[src/rtl/jtframe_frame_mon_pkg.sv]
// Shared types for the frame monitor and its harness consumers.
// Holds the dump FSM encoding and the frame-count width.
package jtframe_frame_mon_pkg;

  localparam int FCW = 32;

  typedef enum logic [1:0] {
    WAIT_DL = 2'd0,
    ARMED   = 2'd1,
    DUMPING = 2'd2,
    DONE    = 2'd3
  } fsm_t;

endpackage

[src/rtl/jtframe_vs_period.sv]
// Vertical sync falling-edge detector and frame-period meter.
// Falls are masked while a ROM download is in progress.
module jtframe_vs_period #(
  parameter int PW = 24
) (
  input  logic          clk,
  input  logic          rst,
  input  logic          vs,
  input  logic          downloading,
  output logic          fall,
  output logic          vs_fall,
  output logic [PW-1:0] period,
  output logic          period_ok
);

  logic          vs_l;
  logic          seen;
  logic [PW-1:0] cnt;
  logic          sat;

  assign sat  = &cnt;
  assign fall = vs_l & ~vs & ~downloading;

  always_ff @(posedge clk) begin
    if (rst) begin
      vs_l      <= 1'b1;
      vs_fall   <= 1'b0;
      cnt       <= '0;
      period    <= '0;
      period_ok <= 1'b0;
      seen      <= 1'b0;
    end else begin
      vs_l    <= vs;
      vs_fall <= fall;
      if (downloading) begin
        cnt       <= '0;
        period_ok <= 1'b0;
        seen      <= 1'b0;
      end else if (fall) begin
        // A saturated count is reported as all-ones, never trusted.
        cnt       <= '0;
        period    <= sat ? '1 : cnt + 1'b1;
        period_ok <= seen & ~sat;
        seen      <= 1'b1;
      end else begin
        if (!sat) cnt <= cnt + 1'b1;
        if (sat) period_ok <= 1'b0;
      end
    end
  end

endmodule

[src/rtl/jtframe_frame_mon.sv]
// Frame counter and dump-window FSM driven by vertical sync.
// Window opens at frame START and closes LEN frames later.
module jtframe_frame_mon
  import jtframe_frame_mon_pkg::*;
#(
  parameter logic [31:0] START = 32'd0,
  parameter logic [31:0] LEN   = 32'd0,
  parameter int          PW    = 24
) (
  input  logic           rst,
  input  logic           clk,
  input  logic           vs,
  input  logic           downloading,
  output logic           vs_fall,
  output logic [FCW-1:0] frame_cnt,
  output logic           dump_en,
  output logic           dump_start,
  output logic           dump_stop,
  output logic [PW-1:0]  period,
  output logic           period_ok
);

  localparam logic [FCW-1:0] STOP_AT = START + LEN;

  fsm_t           state;
  logic           fall;
  logic [FCW-1:0] nxt_cnt;

  assign nxt_cnt = frame_cnt + 1'b1;

  jtframe_vs_period #(
    .PW (PW)
  ) u_period (
    .clk         (clk),
    .rst         (rst),
    .vs          (vs),
    .downloading (downloading),
    .fall        (fall),
    .vs_fall     (vs_fall),
    .period      (period),
    .period_ok   (period_ok)
  );

  always_ff @(posedge clk) begin
    if (rst) begin
      state      <= WAIT_DL;
      frame_cnt  <= '0;
      dump_en    <= 1'b0;
      dump_start <= 1'b0;
      dump_stop  <= 1'b0;
    end else begin
      dump_start <= 1'b0;
      dump_stop  <= 1'b0;
      if (downloading) begin
        frame_cnt <= '0;
        state     <= WAIT_DL;
        dump_en   <= 1'b0;
        dump_stop <= (state == DUMPING);
      end else begin
        if (fall) frame_cnt <= nxt_cnt;
        unique case (state)
          WAIT_DL: begin
            // START = 0 opens without waiting for a frame
            if (START == '0) begin
              state      <= DUMPING;
              dump_en    <= 1'b1;
              dump_start <= 1'b1;
            end else begin
              state <= ARMED;
            end
          end
          ARMED: begin
            if (fall && nxt_cnt == START) begin
              state      <= DUMPING;
              dump_en    <= 1'b1;
              dump_start <= 1'b1;
            end
          end
          DUMPING: begin
            if (fall && LEN != '0 && nxt_cnt == STOP_AT) begin
              state     <= DONE;
              dump_en   <= 1'b0;
              dump_stop <= 1'b1;
            end
          end
          DONE: begin
            state <= DONE;
          end
          default: state <= WAIT_DL;
        endcase
      end
    end
  end

endmodule

[config.mk]
export PLATFORM = asap7
export DESIGN_NAME = jtframe_frame_mon
export DESIGN_NICKNAME = d
export VERILOG_FILES = /design/src/rtl/jtframe_frame_mon_pkg.sv /design/src/rtl/jtframe_vs_period.sv /design/src/rtl/jtframe_frame_mon.sv
export SDC_FILE = /design/constraint.sdc
export NUM_CORES = 1
export LEC_CHECK = 0
export BUFFER_PORTS_ARGS = -buffer_cell BUFx3_ASAP7_75t_R
export CAP_MARGIN = 20
export CORE_MARGIN = 1
export CORE_UTILIZATION = 40
export CORNER = BC
export CTS_CLUSTER_SIZE = 10
export DETAILED_ROUTE_END_ITERATION = 6
export PLACE_DENSITY_LB_ADDON = 0.25
export SYNTH_ARGS = -nofsm -noshare
export SYNTH_HDL_FRONTEND = slang
export SYNTH_SLANG_ARGS = --single-unit
[constraint.sdc]
# times in ps, capacitances in fF
create_clock -name clk -period 320 [get_ports clk]
set_input_delay 16 -clock clk [delete_from_list [all_inputs] [get_ports clk]]
set_output_delay 16 -clock clk [all_outputs]
set_load 1 [all_outputs]
==> impl_results.md, run 1 <==
* Slowest-stage cell, CP: DFFHQNx1
* Clock tree buffer depth at 2
* Critical path fanouts, max at 9
* Largest family of logic cells by synthesized area: simple AND/OR/NAND/NOR gates
* Ys flop type: DFFHQNx1
* Chip Height at 14.2 um
* Total routed wirelength at 1080 um
* Startpoint Class: flip-flop
* Worst VDD drop at 3.33 mV
* Finished Core Util at 47.4%
* R2R setup slack at 28 ps
* Layout Nets at 510
* Hold_sp: rst
* Post-synthesis xor/xnor area fraction at 5.74%
* DRT Pass-1 Iters at 2
* Reg-to-reg startpoint: u_period.cnt[0]$_SDFFE_PP0N_
* Post-DP HPWL at 761 um
* Area growth syn-to-layout at 15.0%
* Setup CP Type: flip-flop to flip-flop
* Slew HR at 70.2%
* Full die area at 201 um^2
* Ys async rst share at 0%
* Vias per cell at 6.66
* Skew final at 3.48 ps
* Largest net degree at the start of global routing at 42
* Status: complete, no violations
* Die span in x at 14.2 um
* Max_cap viols at 0
* Aggregate global-route resource usage at 6.95%
* Setup TNS Final at 0 ps
* Cell taking the most area after synthesis: DFFHQNx1
* Most common cell after layout, fill and taps aside: DFFHQNx1
* Setup repair bufs after CTS at 0
* Worst-Skew Late Latency at 49 ps
* Slew Viols, Final at 0
* CP endpoint kind: flip-flop
* Port bufs at 64
* Fmax at 3.42 GHz
* Pwr/cell area at 11100 nW/um^2
* Placer congestion estimate at 0.520
* GRT overflow at 0
* Cell breakdown of the critical path: OR5x2 -> OR5x2 -> OR5x1 -> BUFx3 -> OR4x1 -> XNOR2x1 -> AOI221x1
* Sink Count at 89
* Final Hold Slack at 5.95 ps
* # fillers at 767
* CTS Buf Count at 9
* Avg Cell Area, Syn at 0.134 um^2
* Post-route ant nets at 0
* Adder-cell share of the synthesized area at 0%
* First-pass GRT wire length at 1750 um
* Final Critical Period at 292 ps
* N_diodes at 0
* Worst path most repeated cell: OR5x2
* Number of H-tree levels at 3
* DR DRC count at 0
* Top Ports at 65
* Layout cell share with drive strength beyond 1 at 37.8%
* RSZ-0062 raised after global routing: false
* Post-synthesis simple-gate area fraction at 23.9%
* Reg area at 26.0 um^2
* Synth top area share at 43.9%
* Seq/Total Area, Yosys at 43.9%
* Core area at 144 um^2
* Arrival @ worst endpoint at 328 ps
* Slew @ Worst Pin at 95.3 ps
* Area contributors post-synth: DFFHQNx1 (44%), OR3x1 (5.2%), INVx1 (4.8%)
* Vias in the first global route at 3742
* Worst path max stage delay at 53 ps
* Tcrit/Tclk final at 91.4%
* P_leak at 0.0433 uW
* CTS clk-pin slew, worst paths at 19 ps
* Post-Synthesis Cells at 441
* Clock tree from TritonCTS: built
* CTS root buffer: BUFx4
* Mapped Nets at 445
* Count of final setup violators at 0
* Most frequent cells in the layout: DFFHQNx1 (89), BUFx3 (67), INVx1 (65), OR3x1 (35)
* Multi-input gate area at 28.7 um^2
* Initial Util at 41.2%
* FP Rows at 44
* Register bit total from synthesis at 89
* Worst setup startpoint: u_period.cnt[0]$_SDFFE_PP0N_
* Hold crit path type: input pin to flip-flop
* Post-synthesis compound-gate area fraction at 18.9%
* Mapped Area at 59.2 um^2
* Via count at 3981
* Drt initial violations at 83
* Drt wl/cell at 1.81 um
* Critical path required time at 355 ps
* Yosys Warn Count at 1
* Synth cell types at 31
* Final Hold Violating Endpoints at 0
-- stage by stage --
| stage | instance area [um^2] | total power, uW | setup slack (ps) | instances |
|---|---|---|---|---|
| 4_1_cts | 68.1 | 759 | 27.9 | 598 |
| 6_report | 68.1 | 753 | 27.6 | 598 |
| 3_3_place_gp | 65.9 | 522 | 27.0 | 575 |
| 2_1_floorplan | 59.2 | 501 | 39.4 | 441 |
| 3_5_place_dp | 65.9 | 523 | 25.7 | 575 |
| 5_1_grt | 68.1 | 775 | 17.2 | 598 |
-- final cells by class --
class	instances	share of cell area (%)
Clock buffer	13	2.08
Clock inverter	2	0.214
Inverter	65	4.18
Multi-Input combinational cell	266	42.2
Sequential cell	89	38.1
Tap cell	88	3.77
Timing Repair Buffer	75	9.47
-- layer usage --
metal,track usage [%],wire length [um],up-vias
M1,-,-,1612
M2,15.0,443,2147
M3,13.6,520,178
M4,3.22,90,44
M5,2.14,30,0
M6,0,0,0
M7,0,0,-
-- synthesized netlist by cell type, types with 3 or more instances --
| library cell | count |
|---|---|
| AND2x2 | 24 |
| AND3x1 | 15 |
| AO21x1 | 15 |
| AOI211x1 | 4 |
| AOI21x1 | 12 |
| AOI221x1 | 8 |
| BUFx2 | 18 |
| DFFHQNx1 | 89 |
| INVx1 | 65 |
| NAND2x1 | 24 |
| NOR2x1 | 9 |
| NOR3x1 | 3 |
| OA211x2 | 21 |
| OA21x2 | 16 |
| OAI21x1 | 14 |
| OR2x2 | 15 |
| OR3x1 | 35 |
| OR3x4 | 3 |
| OR4x1 | 15 |
| XNOR2x2 | 15 |
| XOR2x2 | 4 |
-- where the power goes --
group / leakage (uW) / internal (uW) / switching [uW] / total (uW)
clock network: 0.00119 / 107 / 139 / 245
logic: 0.0275 / 34.4 / 34.7 / 69.2
registers: 0.0146 / 430 / 8.53 / 439
-- critical path, delay by kind of cell, from the launching register on --
kind,cells,cell delay (ps)
compound gates,1,12
xor+xnor,1,20
simple gates,4,169
buf+inv,1,23
flops,1,53
-- registers in the layout, indices dropped and copies added (netlist names) --
name	count
u_period.vs_fall	1
u_period.period_ok	1
u_period.vs_l	1
u_period.cnt	24
u_period.seen	1
dump_start	1
frame_cnt	32
dump_stop	1
state	2
dump_en	1
u_period.period	24
-- cells by family (layout without fill, tap and decap cells) --
group           after synthesis  count (layout)
compound gates               93              93
simple gates                152             152
xor+xnor                     21              21
buf+inv                      86             155
flops                        89              89
-- what timing repair did --
action	in CTS	in global routing
hold endpoints to repair	11	0
resized for setup	0	0
hold buffers	8	0
-- path summary, 6_finish.rpt --
path,cells after the start,endpoint
worst max-delay path,7,u_period.period[19]$_SDFFE_PP0P_
worst min-delay path,4,u_period.vs_fall$_SDFF_PP0_
worst max register to register,7,u_period.period[19]$_SDFFE_PP0P_
worst min register to register,1,u_period.seen$_SDFFE_PP0P_
Note: power is estimated with default switching activity, not from simulation.
==> inputs of run 2 (changes only) <==
- CORE_ASPECT_RATIO: default -> 1.2
- RECOVER_POWER: default -> 50
- SYNTH_HIERARCHICAL: default -> 1
- SYNTH_MINIMUM_KEEP_SIZE: default -> 0
==> run 2 against run 1 <==
Sequential share of layout area shrank 4.4 points. Highest routed layer unchanged. Hold slack lost 2.0 ps. Clock power increased by 23%. Global-route usage grew 0.24 points. Critical path type unchanged. Design area rose by 13%. Sequential power decreased by 1%. Count of clock-buffer cells in the layout is 1 higher. Final cell count grew 16%. Non-clock buffer count is 12 higher. Fmax down 1.2%. Combinational power down 9.4%.
==> impl_results.md, run 2 <==
* Status: complete, no violations
* Register bit total from synthesis at 89
* Max_cap viols at 0
* Final Non-Filler Cells at 695
* Core area at 167 um^2
* Worst-Skew Late Latency at 49 ps
* Cell breakdown of the critical path: OR3x1 -> OR3x1 -> OR4x1 -> XNOR2x2 -> AND5x2 -> AND5x1 -> AO221x2
* FP Rows at 52
* Placer congestion estimate at 0.542
* Design Area, Final at 76.9 um^2
* Post-Synthesis Cells at 518
* Synth cell types at 39
* Slew HR at 58.0%
* DRT Pass-1 Iters at 4
* Commonest cells in the netlist: DFFHQNx1 (89), INVx1 (72), OA21x2 (56)
* Worst VDD drop at 4.22 mV
* DR DRC count at 0
* GRT overflow at 0
* Clock tree from TritonCTS: built
* CTS clk-pin slew, worst paths at 19 ps
* Slew Viols, Final at 0
* Via count at 4682
* Mapped Nets at 522
* N_diodes at 0
* Final Critical Period at 296 ps
* Ys flop type: DFFHQNx1
* Initial Util at 41.0%
* Final Hold Slack at 3.97 ps
* Avg Cell Area, Syn at 0.132 um^2
* Clock tree buffer depth at 2
* Post-DP HPWL at 969 um
* Wl on M2 at 530 um
* Chip Height at 16.3 um
* Cell taking the most area after synthesis: DFFHQNx1
* Count of final setup violators at 0
* Area growth syn-to-layout at 12.4%
* Post_cts resized at 0
* Hold crit path type: input pin to flip-flop
* Layout cell share with drive strength beyond 1 at 43.7%
* Max reg flops at 32
* Ys async rst share at 0%
* Die span in x at 13.9 um
* Largest net degree at the start of global routing at 46
* P_leak at 0.0500 uW
* Skew final at 3.29 ps
* Synth top area share at 38.0%
* Number of H-tree levels at 3
* Drt initial violations at 106
* Arrival @ worst endpoint at 337 ps
* Full die area at 227 um^2
* Setup TNS Final at 0 ps
* Most frequent cells in the layout: DFFHQNx1 (89), BUFx2 (75), INVx1 (72), OA21x2 (56), OR3x1 (51)
* Port bufs at 64
* CTS Buf Count at 9
* Layout Nets at 590
* Aggregate global-route resource usage at 7.19%
* Most common cell after layout, fill and taps aside: DFFHQNx1
* Vias in the first global route at 4394
* Pwr/cell area at 10400 nW/um^2
* CTS root buffer: BUFx4
* Dpl cell area at 75.3 um^2
* Finished Core Util at 46.1%
* Mapped Area at 68.4 um^2
* Drt wl/cell at 1.93 um
* Top Registers: frame_cnt (32), u_period/cnt (24), u_period/period (24)
* Slowest-stage cell, CP: OR3x1
* Critical path fanouts, max at 13
* Startpoint Class: flip-flop
* Placed Cells at 672
* Post-route ant nets at 0
* First-pass GRT wire length at 2120 um
* DR WL M4 at 92 um
* Final Hold Violating Endpoints at 0
* Most flops, register: frame_cnt
* Top-count cell post-synth: DFFHQNx1
* Worst path max stage delay at 53 ps
* Critical path required time at 361 ps
* Worst path most repeated cell: OR3x1
* Setup CP Type: flip-flop to flip-flop
* RSZ-0062 raised after global routing: false
* M3 WL at 682 um
* Fmax at 3.38 GHz
* Top Ports at 65
* Sink Count at 89
* Tcrit/Tclk final at 92.5%
* Slew @ Worst Pin at 134 ps
* Yosys Warn Count at 33
* CP endpoint kind: flip-flop
* Area contributors post-synth: DFFHQNx1 (38%), OA21x2 (8.4%), OR3x1 (6.5%)
* Seq/Total Area, Yosys at 38.0%
* Vias per cell at 6.74
* Total routed wirelength at 1340 um
run 2: repair_timing:
item,CTS,global route
hold endpoints to repair,8,0
hold buffers,7,0
setup buffers,0,0
run 2: final timing paths:
| check | endpoint | start | slack (ps) | cells past startpoint |
|---|---|---|---|---|
| worst min-delay path | u_period/seen$_SDFFE_PP0P_ | vs | 4 | 4 |
| worst min register to register | u_period/cnt[23]$_SDFFE_PP0N_ | u_period/cnt[23]$_SDFFE_PP0N_ | 41 | 1 |
| worst max register to register | dump_en$_SDFFE_PP0P_ | frame_cnt[6]$_SDFFE_PP0P_ | 24 | 7 |
| worst max-delay path | dump_en$_SDFFE_PP0P_ | frame_cnt[6]$_SDFFE_PP0P_ | 24 | 7 |
run 2: kinds of logic after synthesis:
kind of cell,count (synthesis),synth area share [%]
AOI/OAI and AO/OA,113,19.5
buffers and inverters,102,9.19
and+or+nand+nor,184,26.3
DFF,89,38.0
xor gates and xnor gates,30,7.04
run 2: power by group:
part	total [uW]	internal [uW]	switching [uW]	leakage, uW
Combinational	62.7	31.1	31.6	0.0337
Sequential	433	428	4.92	0.0146
Clock	301	153	148	0.00172
run 2: final cells by class:
cell class | count | area (um^2)
Sequential cell | 89 | 26.0
Tap cell | 104 | 3.03
Fill cell | 899 | 89.9
Multi-Input combinational cell | 327 | 36.1
Inverter | 72 | 3.15
Clock inverter | 2 | 0.175
Timing Repair Buffer | 87 | 6.53
Clock buffer | 14 | 1.90
run 2: worst max-delay path, delay by kind of cell (launching register included):
kind	cells	cell delay (ps)
AND/OR/NAND/NOR	5	190
flip-flops	1	48
XOR/XNOR	1	24
AO/OA/AOI/OAI	1	23
run 2: routing by layer:
layer	part of all wire [%]	global-route usage, %
M3	51	15.4
M4	6.9	1.81
M5	2.8	2.34
M7	0	0
M6	0	0
M2	39	15.2
run 2: metrics by stage:
stage	total power (uW)	setup slack (ps)
final	797	24.1
after global routing	816	18.6
after CTS	805	26.6
after floorplan	495	39.2
after global placement	514	27.0
after detailed placement	515	24.6
==> inputs of run 3 (changes only) <==
- ABC_AREA: default -> 1
==> run 3 against run 2 <==
Clock power shrank 1%. Critical path depth rose by 4. Count of clock-buffer cells in the layout shrank 3. Global-route usage increased by 0.10 points. Combinational power is 37% higher. Critical path type unchanged. Critical endpoint unchanged. Largest cell class unchanged. Highest routed layer unchanged.
==> impl_results.md, run 3 <==
* Status: complete, no violations
* Die span in x at 14.7 um
* Full die area at 254 um^2
* Power Internal at 607 uW
* Clock tree buffer depth at 2
* Area contributors post-synth: DFFHQNx1 (33%), NOR2x1 (13%), NAND2x1 (8.3%)
* DR DRC count at 0
* Register bit total from synthesis at 89
* FP Rows at 56
* Worst-Skew Late Latency at 49 ps
* Initial Util at 40.5%
* Yosys Warn Count at 33
* Hold crit path type: input pin to flip-flop
* Setup TNS Final at 0 ps
* Top Ports at 65
* Logic pwr share at 10.4%
* Area growth syn-to-layout at 11.8%
* Avg Cell Area, Syn at 0.121 um^2
* GRT overflow at 0
* Ys flop type: DFFHQNx1
* Aggregate global-route resource usage at 7.29%
* Post-Synthesis Cells at 644
* Via count at 5085
* Most common cell after layout, fill and taps aside: NOR2x1
* Top Registers: frame_cnt (32), u_period/cnt (24), u_period/period (24)
* Max_cap viols at 0
* Drt initial violations at 68
* M4 usage at 1.64%
* Synth top area share at 33.4%
* Clock tree from TritonCTS: built
* Post-DP HPWL at 1130 um
* Port bufs at 64
* First-pass GRT wire length at 2400 um
* Seq/Total Area, Yosys at 33.4%
* Pwr/cell area at 9520 nW/um^2
* Sink Count at 89
* Chip Height at 17.3 um
* # fillers at 1051
* Switching Fraction at 26.5%
* RSZ-0062 raised after global routing: false
* GRT Max-Usage Layer: M3
* N_diodes at 0
* P_leak at 0.0498 uW
* Most flops, register: frame_cnt
* Skew final at 3.35 ps
* Critical path required time at 358 ps
* Post_cts resized at 0
* Worst VDD drop at 2.74 mV
* Largest net degree at the start of global routing at 55
* Arrival @ worst endpoint at 304 ps
* Worst Setup Slack, final at 53.8 ps
* Setup repair bufs after CTS at 0
* Commonest cells in the netlist: NOR2x1 (114), INVx1 (99), DFFHQNx1 (89)
* Design Area, Final at 86.8 um^2
* Synth cell types at 30
* Final Hold Violating Endpoints at 0
* Dpl cell area at 85.3 um^2
* Layout cell share with drive strength beyond 1 at 26.6%
* Slew HR at 56.9%
* Ys async rst share at 0%
* Total routed wirelength at 1450 um
* CTS clk-pin slew, worst paths at 22 ps
* CTS Buf Count at 9
* Vias in the first global route at 5176
* Slew @ Worst Pin at 138 ps
* GRT M3 Usage at 16.3%
* Global Route M2 Usage at 14.6%
* Layout Nets at 713
* Startpoint Class: flip-flop
* Sequential share of power at 53.7%
* Final Critical Period at 266 ps
* Psw at 219 uW
* Clock share of power at 35.9%
* Core area at 192 um^2
* Tcrit/Tclk final at 83.2%
* Setup CP Type: flip-flop to flip-flop
* Count of final setup violators at 0
* Number of H-tree levels at 3
* Placement Setup Slack at 64.5 ps
* DRT Pass-1 Iters at 4
* Max reg flops at 32
* Vias per cell at 6.16
* Drt wl/cell at 1.75 um
* # hold bufs at CTS at 6
* Most frequent cells in the layout: NOR2x1 (115), INVx1 (100), DFFHQNx1 (89), NAND2x1 (75), BUFx2 (69)
* Post-route ant nets at 0
* Mapped Nets at 648
* Fmax at 3.76 GHz
* Cell taking the most area after synthesis: DFFHQNx1
* Top-count cell post-synth: NOR2x1
* Slew Viols, Final at 0
* Mapped Area at 77.7 um^2
* Critical path fanouts, max at 6
* CP endpoint kind: flip-flop
* Placer congestion estimate at 0.556
* CTS root buffer: BUFx4
[run 3: kinds of logic (layout without fill, tap and decap cells)]
family | Yosys count | after routing | synth area share [%]
buf+inv | 124 | 194 | 8.04
flops | 89 | 89 | 33.4
xor+xnor | 19 | 19 | 3.92
simple gates | 265 | 265 | 34.2
compound gates | 147 | 147 | 20.4
[run 3: cell type report]
| class | count | area, um^2 | share of cell area [%] |
|---|---|---|---|
| multi-input cells | 431 | 45.4 | 52.3 |
| clock inverters | 5 | 0.408 | 0.470 |
| clock buffers | 11 | 1.59 | 1.83 |
| repair buffers | 75 | 5.67 | 6.53 |
| inverters | 103 | 4.56 | 5.26 |
| well taps | 112 | 3.27 | 3.76 |
| flip-flops and latches | 89 | 26.0 | 29.9 |
[run 3: worst max-delay path: stages, from the launching register on]
cell and delay (ps):
DFFHQNx1 51, NOR2x2 17, NAND2x1 31, NOR2x2 31, NAND3x1 22, XOR2x2 30, NAND2x1 8, NOR2x1 12
NAND2x2 10, NOR3x2 12, OAI21x1 12, AOI21x1 11
[run 3: path summary, 6_finish.rpt]
| kind | slack, ps | end | depth (start not counted) | from |
|---|---|---|---|---|
| setup / recovery | 54 | dump_en$_SDFFE_PP0P_ | 11 | frame_cnt[0]$_SDFFE_PP0P_ |
| hold / removal | 7 | u_period/vs_fall$_SDFF_PP0_ | 5 | vs |
| setup reg to reg | 54 | dump_en$_SDFFE_PP0P_ | 11 | frame_cnt[0]$_SDFFE_PP0P_ |
| hold reg to reg | 37 | dump_en$_SDFFE_PP0P_ | 1 | dump_en$_SDFFE_PP0P_ |
[run 3: routing by layer]
metal | share of wire [%] | vias to the layer above | wire length, um
M7 | 0 | - | 0
M6 | 0 | 0 | 0
M5 | 3.4 | 0 | 49
M4 | 4.4 | 55 | 63
M3 | 54 | 156 | 785
M2 | 38 | 2750 | 547
M1 | - | 2124 | -
[run 3: power by group through the flow]
stage          sequential [uW]  clock (uW)  combinational [uW]
3_3_place_gp               460           0                89.4
3_5_place_dp               461           0                89.7
5_1_grt                    444         313                91.0
2_1_floorplan              459           0                66.5
4_1_cts                    444         301                91.5
6_report                   443         297                85.9
[run 3: through the flow]
stage | hold WS (ps) | utilization (%) | total power [uW] | instances
finish | 6.60 | 45.2 | 826 | 826
global route | 4.48 | 45.2 | 848 | 826
CTS | 0.137 | 45.7 | 836 | 825
detailed placement | 33.2 | 44.5 | 550 | 803
global placement | 32.6 | 44.5 | 550 | 803
floorplan | 17.0 | - | 525 | 644
